File: src/rtl/bfp_pkg.sv
// Shared block-floating-point definitions: exponent width helper and the
// expander's state encoding, common to the calculator, compressor and expander.
package bfp_pkg;

  typedef logic [0:0] bfp_state_t;

  localparam bfp_state_t S_WAIT_EXP = 1'b0;
  localparam bfp_state_t S_PAYLOAD  = 1'b1;

  function automatic int shift_w(input int width);
    return $clog2(width + 1);
  endfunction

endpackage

File: src/rtl/bfp_denorm_shift.sv
// Combinational mantissa denormaliser: left-justifies the mantissa in a
// WIDTH-bit word, then logically shifts it right by the block exponent.
module bfp_denorm_shift
  import bfp_pkg::*;
#(
  parameter int WIDTH      = 16,
  parameter int MANT_WIDTH = 8,
  localparam int SHW       = shift_w(WIDTH)
) (
  input  logic [MANT_WIDTH-1:0] mant,
  input  logic [SHW-1:0]        shift,
  output logic [WIDTH-1:0]      data
);

  localparam logic [SHW-1:0] SHIFT_MAX = SHW'(WIDTH);

  logic [WIDTH-1:0] full_s;

  // Cast-then-shift keeps MANT_WIDTH == WIDTH legal (no zero-width pad).
  assign full_s = WIDTH'(mant) << (WIDTH - MANT_WIDTH);
  assign data   = (shift >= SHIFT_MAX) ? {WIDTH{1'b0}} : (full_s >> shift);

endmodule

File: src/rtl/bfp_expander.sv
// Block-floating-point expander: pairs each block exponent with BLOCK_LEN
// mantissas, reconstructs full-width magnitudes and checks block framing.
module bfp_expander
  import bfp_pkg::*;
#(
  parameter int WIDTH      = 16,
  parameter int MANT_WIDTH = 8,
  parameter int BLOCK_LEN  = 16,
  localparam int SHW       = shift_w(WIDTH)
) (
  input  logic                  i_clk,
  input  logic                  i_rst_n,
  input  logic [SHW-1:0]        i_shift_factor,
  input  logic                  i_shift_valid,
  output logic                  o_shift_ready,
  input  logic                  i_valid,
  input  logic [MANT_WIDTH-1:0] i_mant,
  input  logic                  i_last,
  output logic                  o_ready,
  output logic                  o_valid,
  output logic [WIDTH-1:0]      o_data,
  output logic                  o_last,
  input  logic                  i_ready,
  output logic                  o_len_err,
  output logic                  o_range_err
);

  localparam int               CNT_W     = $clog2(BLOCK_LEN);
  localparam logic [CNT_W-1:0] CNT_LAST  = CNT_W'(BLOCK_LEN - 1);
  localparam logic [SHW-1:0]   SHIFT_MAX = SHW'(WIDTH);

  bfp_state_t       state_r;
  logic [CNT_W-1:0] count_r;
  logic             exp_pending_r;
  logic [SHW-1:0]   exp_hold_r;
  logic [SHW-1:0]   cur_shift_r;

  logic             shift_acc_s;
  logic             shift_over_s;
  logic [SHW-1:0]   shift_clamped_s;
  logic             mant_acc_s;
  logic             cnt_end_s;
  logic             eob_s;
  logic             len_err_s;
  logic [WIDTH-1:0] denorm_data_s;

  assign o_shift_ready   = !exp_pending_r;
  assign shift_acc_s     = i_shift_valid && !exp_pending_r;
  assign shift_over_s    = i_shift_factor > SHIFT_MAX;
  assign shift_clamped_s = shift_over_s ? SHIFT_MAX : i_shift_factor;

  assign o_ready    = (state_r == S_PAYLOAD) && (!o_valid || i_ready);
  assign mant_acc_s = i_valid && o_ready;
  assign cnt_end_s  = (count_r == CNT_LAST);
  assign eob_s      = i_last || cnt_end_s;
  // Exactly one of the two end conditions means early or missing i_last.
  assign len_err_s  = i_last != cnt_end_s;

  bfp_denorm_shift #(
    .WIDTH      (WIDTH),
    .MANT_WIDTH (MANT_WIDTH)
  ) u_denorm (
    .mant  (i_mant),
    .shift (cur_shift_r),
    .data  (denorm_data_s)
  );

  // Exponent holding register, block sequencing and range-error pulse.
  always_ff @(posedge i_clk or negedge i_rst_n) begin
    if (!i_rst_n) begin
      state_r       <= S_WAIT_EXP;
      exp_pending_r <= 1'b0;
      exp_hold_r    <= {SHW{1'b0}};
      cur_shift_r   <= {SHW{1'b0}};
      o_range_err   <= 1'b0;
    end else begin
      o_range_err <= shift_acc_s && shift_over_s;
      case (state_r)
        S_WAIT_EXP: begin
          if (exp_pending_r) begin
            cur_shift_r   <= exp_hold_r;
            exp_pending_r <= 1'b0;
            state_r       <= S_PAYLOAD;
          end else if (shift_acc_s) begin
            cur_shift_r <= shift_clamped_s;
            state_r     <= S_PAYLOAD;
          end
        end
        S_PAYLOAD: begin
          if (mant_acc_s && eob_s) begin
            // A ready exponent starts the next block with no bubble.
            if (exp_pending_r) begin
              cur_shift_r   <= exp_hold_r;
              exp_pending_r <= 1'b0;
            end else if (shift_acc_s) begin
              cur_shift_r <= shift_clamped_s;
            end else begin
              state_r <= S_WAIT_EXP;
            end
          end else if (shift_acc_s) begin
            exp_hold_r    <= shift_clamped_s;
            exp_pending_r <= 1'b1;
          end
        end
        default: begin
          state_r <= S_WAIT_EXP;
        end
      endcase
    end
  end

  // Sample counter and registered output stage with backpressure hold.
  always_ff @(posedge i_clk or negedge i_rst_n) begin
    if (!i_rst_n) begin
      count_r   <= {CNT_W{1'b0}};
      o_valid   <= 1'b0;
      o_data    <= {WIDTH{1'b0}};
      o_last    <= 1'b0;
      o_len_err <= 1'b0;
    end else begin
      o_len_err <= mant_acc_s && len_err_s;
      if (mant_acc_s) begin
        o_valid <= 1'b1;
        o_data  <= denorm_data_s;
        o_last  <= eob_s;
        count_r <= eob_s ? {CNT_W{1'b0}} : (count_r + CNT_W'(1));
      end else if (i_ready) begin
        o_valid <= 1'b0;
      end
    end
  end

endmodule

File: config.mk
export PLATFORM = ihp-sg13g2
export DESIGN_NAME = bfp_expander
export DESIGN_NICKNAME = d
export VERILOG_FILES = /design/src/rtl/bfp_pkg.sv /design/src/rtl/bfp_denorm_shift.sv /design/src/rtl/bfp_expander.sv
export SDC_FILE = /design/constraint.sdc
export NUM_CORES = 1
export LEC_CHECK = 0
export BUFFER_PORTS_ARGS = -buffer_cell sg13g2_buf_2
export CAP_MARGIN = 20
export CELL_PAD_IN_SITES_DETAIL_PLACEMENT = 2
export CELL_PAD_IN_SITES_GLOBAL_PLACEMENT = 2
export CORE_ASPECT_RATIO = 0.5
export CORE_UTILIZATION = 40
export DETAILED_ROUTE_END_ITERATION = 8
export PLACE_DENSITY_LB_ADDON = 0.1
export SETUP_SLACK_MARGIN = 0.1
export SKIP_CTS_REPAIR_TIMING = 1
export SLEW_MARGIN = 40
export SYNTH_ARGS = -nofsm -noshare
export SYNTH_HDL_FRONTEND = slang
export SYNTH_SLANG_ARGS = --single-unit
File: constraint.sdc
create_clock -name i_clk -period 3.2 [get_ports i_clk]
set_input_delay 0.48 -clock i_clk [delete_from_list [all_inputs] [get_ports i_clk]]
set_output_delay 0.48 -clock i_clk [all_outputs]
set_load 0.005 [all_outputs]
# Word-level counts from Yosys, hierarchy flattened
# Cells that the tools add are included.
# word_totals
ff_bits	36
out_inout_bits	22
# classes
bitwise_logic	2
n_eq_ne	4
n_shift	1
addsub	1
order_cmp	2
n_reduce_logical	12
muxes	16
# op_table
operator	count
5-bit two-way mux	4
16-bit two-way mux	1
16-bit by 5-bit >> shifter with 16-bit output	1
5-bit case mux with 2 select lines	1
1-bit two-way mux	7
1-bit logical AND	6
5-bit greater-or-equal comparator, second input constant	1
5-bit greater-than comparator, second input constant	1
4-bit by 1-bit adder with 4-bit output, second input constant	1
4-bit equality test, second input constant	1
4-bit two-way mux	1
1-bit case mux with 2 select lines	2
3-bit by 1-bit inequality test with 1-bit output, second input constant	1
3-bit AND reduction	1
1-bit zero test	2
1-bit logical OR	2
2-bit by 1-bit inequality test with 1-bit output, second input constant	1
1-bit NOT	2
2-bit nonzero test	1
1-bit inequality test	1

# Logic depth before layout (Yosys ltp)
# Gate-level depths: netlist of run 1.
# logic_depth
depth_word	7
ltp_mapped	7
ltp_nobuf	5

# Hierarchy
# A second synthesis of run 1 with hierarchy kept.
# hier_totals
cells_unflattened	189
area_unflattened_um2	3641.4
# by_module_without_submodules
module	n_inst	cells_each	area_per_inst_um2	seq_area_each_um2
bfp_expander	1	116	2756.1	1763.6
bfp_denorm_shift	1	73	885.3	0.0

# Worst setup path after synthesis of run 1
# OpenSTA, ideal clock, no wires.
# synth_path
kind	input port to flip-flop
startpoint	input i_ready
endpoint	register exp_hold_r[0]
t_arrival_ns	1.268
slack_ns	1.811
path_buffers	1
cell_stages	6
required_time_ns	3.078
path_cell_list	nand2b_1 -> nand3_1 -> buf_1 -> o21ai_1 -> nor2_1 -> mux2_1
# synth_via
elab_chain_cells	6
# synth_lines
item	line	rtl
start, declared	bfp_expander.sv:23	input logic i_ready,
1-bit logical OR	bfp_expander.sv:52	assign o_ready = (state_r == S_PAYLOAD) && (!o_valid || i_ready);
1-bit logical AND	bfp_expander.sv:52	
1-bit logical AND	bfp_expander.sv:53	assign mant_acc_s = i_valid && o_ready;
1-bit logical AND	bfp_expander.sv:90	if (mant_acc_s && eob_s) begin
1-bit NOT (no source line)	--	
3-bit AND reduction (no source line)	--	
end signal, assigned	bfp_expander.sv:73	exp_hold_r <= {SHW{1'b0}};
end signal, assigned	bfp_expander.sv:101	exp_hold_r <= shift_clamped_s;
end, declared	bfp_expander.sv:35	logic [SHW-1:0] exp_hold_r;
# No other way between the ends.
# A chain may end at the register's enable or synchronous reset.

# Worst setup path in the final report of run 1
# layout_path
startpoint	input i_ready
endpoint	register cur_shift_r[4]
# layout_via
elab_chain_cells	5
# layout_lines
item	line	rtl
1-bit logical OR	bfp_expander.sv:52	
1-bit logical AND	bfp_expander.sv:52	
1-bit logical AND	bfp_expander.sv:53	
1-bit logical AND	bfp_expander.sv:90	
2-bit by 1-bit inequality test with 1-bit output (no source line)	--	
end signal, assigned	bfp_expander.sv:85	cur_shift_r <= shift_clamped_s;
end signal, assigned	bfp_expander.sv:93	cur_shift_r <= exp_hold_r;
end signal, assigned	bfp_expander.sv:96	cur_shift_r <= shift_clamped_s;
end, declared	bfp_expander.sv:36	logic [SHW-1:0] cur_shift_r;
# No other way between the ends.

==> flow_metrics.env, run 1 <==
export IMPL_yosys_area_top_type="dfrbpq_1"
export IMPL_p_leak_nw=288
export IMPL_start_util_pct=41.2
export IMPL_r2r_end="cur_shift_r[4]"
export IMPL_die_area_um2=16800
export IMPL_setup_tns_ns=0
export IMPL_pre_cts_slack_ns=1.37
export IMPL_yosys_top_cells_count="dfrbpq_1, mux2_1, nor2b_1, o21ai_1, nor2_1"
export IMPL_wl_per_cell_um=30.0
export IMPL_slew_headroom_pct=86.2
export IMPL_syn_area_um2=3470
export IMPL_rr_worst_depth=5
export IMPL_routed_top_layer="Metal4"
export IMPL_multi_input_area_um2=1580
export IMPL_placed_cell_area_um2=3860
export IMPL_grt_pass1_wl_mm=11.9
export IMPL_worst_setup_path_type="in -> reg"
export IMPL_hold_path_end="o_data[5]"
export IMPL_area_delta_synth_final_pct=15.8
export IMPL_fp_dieH_um=101
export IMPL_final_seq_area_um2=1760
export IMPL_drc=0
export IMPL_netlist_area_leader_share_pct=50.9
export IMPL_holdWs_ns=0.289
export IMPL_wl_metal2_mm=4.02
export IMPL_cts_sinks=36
export IMPL_drv_slew=0
export IMPL_wl_metal4_um=78
export IMPL_fin_ws_ns=1.60
export IMPL_synthFlopType="dfrbpq_1"
export IMPL_path_clk_slew_ns=0.04
export IMPL_rows=17
export IMPL_num_io_pins=41
export IMPL_cp_data_required_time_ns=3.31
export IMPL_firstDrtPassIters=4
export IMPL_final_hold_viol_count=0
export IMPL_vias=1524
export IMPL_fill_cells=547
export IMPL_cts_buffer_depth=2
export IMPL_finalClockSkew_ns=0.00544
export IMPL_routed_wl_metal3_mm=3.31
export IMPL_reg2reg_from="o_valid"
export IMPL_max_freq_ghz=0.624
export IMPL_wl_mm=7.40
export IMPL_coreArea_um2=8420
export IMPL_synth_cell_types=23
export IMPL_cts_tree="done"
export IMPL_cp_startpoint="i_ready"
export IMPL_drive_gt1_share_pct=19.8
export IMPL_synth_area_per_cell_um2=18.3
export IMPL_rsz0062_at_grt="false"
export IMPL_placement_io_buffers=40
export IMPL_antenna_found_initial=0
export IMPL_grt_total_usage_pct=6.29
export IMPL_cts_root_buffer="buf_4"
export IMPL_tap_cells=0
export IMPL_regToRegSetupSlack_ns=1.72
export IMPL_diodes=0
export IMPL_htreeDepth=3
export IMPL_dp_final_hpwl_mm=5.99
export IMPL_ant_nets=0
export IMPL_final_nets=264
export IMPL_arrival_ns=1.71
export IMPL_hold_class="reg -> reg"
export IMPL_finalSetupViolations=0
export IMPL_synth_cells=189
export IMPL_ys_seq_area_share_pct=50.9
export IMPL_syn_nets=208
export IMPL_grt_max_degree=9
export IMPL_drtIter0Drc=72
export IMPL_critPathLaunchType="input pin"
export IMPL_power_density_nw_per_um2=377
export IMPL_holdPathStages=2
export IMPL_period_share_pct=50.1
export IMPL_finalCriticalPeriod_ns=1.60
export IMPL_grt_pass1_vias=1743
export IMPL_clock_latency_ns=0.23
export IMPL_globalRouteOverflowTotal=0
export IMPL_post_route_cell_area_um2=4020
export IMPL_ys_ff_latch=36
export IMPL_die_w_um=167
export IMPL_yosysWarnings=1
export IMPL_synth_area_top_cells="dfrbpq_1, mux2_1, nor2b_1"
export IMPL_place_gp_congestion=0.502
export IMPL_holdCritStartpoint="o_data[5]"
export IMPL_tightestPinTransition_ns=0.346
export IMPL_via_per_inst=6.17
export IMPL_vdd_drop_max_mv=2.82
export IMPL_cap_violations=0
export IMPL_synth_most_common_cell="dfrbpq_1"
export IMPL_crit_fanout=7
export IMPL_cts_made_buffers=9
export IMPL_drv_fanout=0
export IMPL_crit_path_end_kind="flip-flop"
export IMPL_status="complete, no violations"
## cell usage in the layout, fill, tap and decap left out
| cell | netlist | layout |
|---|---|---|
| nor2_1 | 13 | 13 |
| nor4_1 | 3 | 3 |
| nand3_1 | 4 | 4 |
| nand3b_1 | 1 | 1 |
| and2_1 | 3 | 3 |
| nand4_1 | 2 | 2 |
| buf_2 | 2 | 40 |
| mux2_1 | 30 | 30 |
| inv_1 | 10 | 14 |
| buf_1 | 7 | 14 |
| dfrbpq_1 | 36 | 36 |
| buf_4 | 0 | 9 |
| nand2b_1 | 7 | 7 |
| a21o_1 | 6 | 6 |
| a221oi_1 | 3 | 3 |
| nand2_1 | 10 | 10 |
| a22oi_1 | 9 | 9 |
| xor2_1 | 1 | 1 |
| o21ai_1 | 14 | 14 |
| mux4_1 | 2 | 2 |
| nor2b_1 | 14 | 14 |
| a21oi_1 | 7 | 7 |
| and3_1 | 1 | 1 |
| nor3_1 | 4 | 4 |
## metrics by stage
step / total power (W) / util [%] / cells
CTS: 0.00153 / 47.7 / 247
global route: 0.00160 / 47.7 / 247
finish: 0.00151 / 47.7 / 247
floorplan: 0.00114 / - / 189
detailed placement: 0.00131 / 45.9 / 234
global placement: 0.00129 / 45.9 / 234
## routing by layer
layer,vias up,global-route usage (%)
Metal2,698,15.8
Metal5,-,0
Metal4,0,0
Metal3,11,10.0
Metal1,815,-
## report_power, final
group	internal (W)	total (W)	switching, W
sequential	0.000788	0.000849	0.0000607
clock	0.000107	0.000215	0.000108
combinational	0.000236	0.000448	0.000212
## cell type report
cell class                 instances  share of cell area, %
timing repair buffer              54                   11.6
clock inverter                     4                  0.542
clock buffer                       9                   3.25
multi-input combinational        134                   39.4
inverter                          10                   1.36
sequential                        36                   43.9
## flip-flops by register name (all words and copies together), names as in the netlist
register,cells
count_r,4
o_data,16
o_last,1
o_len_err,1
cur_shift_r,5
state_r,1
exp_hold_r,5
exp_pending_r,1
o_range_err,1
o_valid,1
## worst max-delay path: stages
cell	delay, ns
buf_2	0.05
nand2b_1	0.10
nand3_1	0.23
o21ai_1	0.36
o21ai_1	0.29
mux2_1	0.19
## cell families (layout without fill, tap and decap cells)
family | after synthesis | count (layout) | synth area share (%)
AO/OA/AOI/OAI | 39 | 39 | 11.8
multiplexers | 32 | 32 | 17.9
buffers and inverters | 19 | 77 | 3.56
AND/OR/NAND/NOR | 62 | 62 | 15.5
XOR/XNOR | 1 | 1 | 0.419
flip-flops | 36 | 36 | 50.9
## worst max path at each step
| stage | cells past startpoint | slack (ns) | endpoint |
|---|---|---|---|
| 3_5_place_dp | 6 | 1.37 | cur_shift_r[2] |
| 2_1_floorplan | 6 | 1.81 | exp_hold_r[0] |
| 3_3_place_gp | 6 | 1.46 | cur_shift_r[2] |
| 5_1_grt | 6 | 1.48 | cur_shift_r[4] |
| 6_report | 6 | 1.60 | cur_shift_r[4] |
| 4_1_cts | 6 | 1.59 | cur_shift_r[4] |
Power figures use the tool's default switching activity.
==> run 2, diff against run 1 <==
Settings changed: CORE_UTILIZATION 40 to 37.
Clock period 3.2 ns to 1.6 ns, I/O delays scaled along.
==> flow_metrics.env, run 2 (synthesis results as in run 1) <==
export IMPL_ant_nets=0
export IMPL_final_common_cell="buf_2"
export IMPL_drc=0
export IMPL_power_density_nw_per_um2=752
export IMPL_final_nets=266
export IMPL_largest_reg_flops=16
export IMPL_finalClockSkew_ns=0.00304
export IMPL_area_delta_synth_final_pct=16.2
export IMPL_r2r_end="cur_shift_r[4]"
export IMPL_diodes=0
export IMPL_tightestPinTransition_ns=0.364
export IMPL_antenna_found_initial=0
export IMPL_cap_violations=0
export IMPL_start_util_pct=39.6
export IMPL_hold_class="in -> reg"
export IMPL_drtIter0Drc=98
export IMPL_die_area_um2=17800
export IMPL_tap_cells=0
export IMPL_grt_total_usage_pct=6.01
export IMPL_p_total_w=0.00303
export IMPL_final_hold_viol_count=0
export IMPL_crit_fanout=7
export IMPL_cts_root_buffer="buf_4"
export IMPL_drv_slew=0
export IMPL_hold_path_end="o_range_err"
export IMPL_p_leak_nw=309
export IMPL_via_per_inst=6.31
export IMPL_critPathLaunchType="flip-flop"
export IMPL_htreeDepth=3
export IMPL_drive_gt1_share_pct=19.7
export IMPL_cts_sinks=36
export IMPL_holdCritStartpoint="i_shift_valid"
export IMPL_placement_io_buffers=40
export IMPL_vias=1570
export IMPL_place_gp_congestion=0.503
export IMPL_largest_registers="o_data: 16 flops, cur_shift_r: 5 flops, exp_hold_r: 5 flops"
export IMPL_slew_headroom_pct=85.5
export IMPL_status="complete, no violations"
export IMPL_layout_common_cells="buf_2, dfrbpq_1, mux2_1, buf_1"
export IMPL_grt_max_degree=9
export IMPL_grt_pass1_wl_mm=11.9
export IMPL_vdd_drop_max_mv=6.64
export IMPL_fp_dieH_um=103
export IMPL_rr_worst_depth=6
export IMPL_arrival_ns=1.49
export IMPL_worst_setup_path_type="reg -> reg"
export IMPL_cp_data_required_time_ns=1.71
export IMPL_regToRegSetupSlack_ns=0.22
export IMPL_coreArea_um2=8760
export IMPL_cts_made_buffers=9
export IMPL_clock_latency_ns=0.23
export IMPL_finalCriticalPeriod_ns=1.38
export IMPL_path_clk_slew_ns=0.04
export IMPL_setup_tns_ns=0
export IMPL_finalSetupViolations=0
export IMPL_firstDrtPassIters=4
export IMPL_regMostFlops="o_data"
export IMPL_globalRouteOverflowTotal=0
export IMPL_rsz0062_at_grt="false"
export IMPL_die_w_um=172
export IMPL_wl_per_cell_um=30.0
export IMPL_drv_fanout=0
export IMPL_num_io_pins=41
export IMPL_grt_pass1_vias=1797
export IMPL_cts_tree="done"
export IMPL_cts_buffer_depth=2
export IMPL_crit_path_end_kind="flip-flop"
export IMPL_holdWs_ns=0.203
export IMPL_holdPathStages=3
export IMPL_dp_final_hpwl_mm=5.97
export IMPL_reg2reg_from="count_r[0]"
export IMPL_max_freq_ghz=0.726
export IMPL_period_share_pct=86.1
export IMPL_rows=17
export IMPL_wl_mm=7.46
-- run 2: changes by cell type in the layout (fill, tap and decap cells not counted) --
cell | before | now
buf_1 | 14 | 16
-- run 2: metrics by stage --
stage               utilization, %  area, µm²  cells  worst slack, ns
floorplan                        -       3470    189            0.451
global placement              44.3       3880    236            0.320
detailed placement            44.3       3880    236            0.254
CTS                           46.0       4030    249            0.220
global route                  46.0       4030    249            0.122
finish                        46.0       4030    249            0.223
-- run 2: worst max-delay path by stage --
stage | to | slack [ns] | from | cells past startpoint
2_1_floorplan | exp_hold_r[0] | 0.45 | i_ready | 6
3_3_place_gp | exp_hold_r[2] | 0.32 | i_ready | 7
3_5_place_dp | exp_hold_r[3] | 0.25 | i_ready | 7
4_1_cts | cur_shift_r[4] | 0.22 | count_r[0] | 6
5_1_grt | cur_shift_r[2] | 0.12 | count_r[0] | 6
6_report | cur_shift_r[4] | 0.22 | count_r[0] | 6
-- run 2: critical path, stage by stage (launching register included) --
cell	delay, ns
dfrbpq_1	0.26
nand4_1	0.19
nor2b_1	0.13
o21ai_1	0.11
buf_1	0.16
o21ai_1	0.22
mux2_1	0.18
-- run 2: cell type report --
type | instances | area (µm²)
multi-input combinational | 134 | 1580
clock buffer | 9 | 131
fill | 571 | 4730
sequential | 36 | 1760
inverter | 10 | 54.4
timing repair buffer | 56 | 479
clock inverter | 4 | 21.8
-- run 2: routing by layer --
| layer | vias to the layer above | GRT usage, % | wire length (µm) |
|---|---|---|---|
| Metal1 | 819 | - | - |
| Metal2 | 739 | 14.5 | 3890 |
| Metal3 | 12 | 10.0 | 3530 |
| Metal4 | 0 | 0 | 45 |
| Metal5 | - | 0 | 0 |
-- run 2: where the power goes --
part | internal [W] | switching, W
registers | 0.00158 | 0.000136
clock network | 0.000213 | 0.000220
logic | 0.000470 | 0.000413
total | 0.00226 | 0.000770
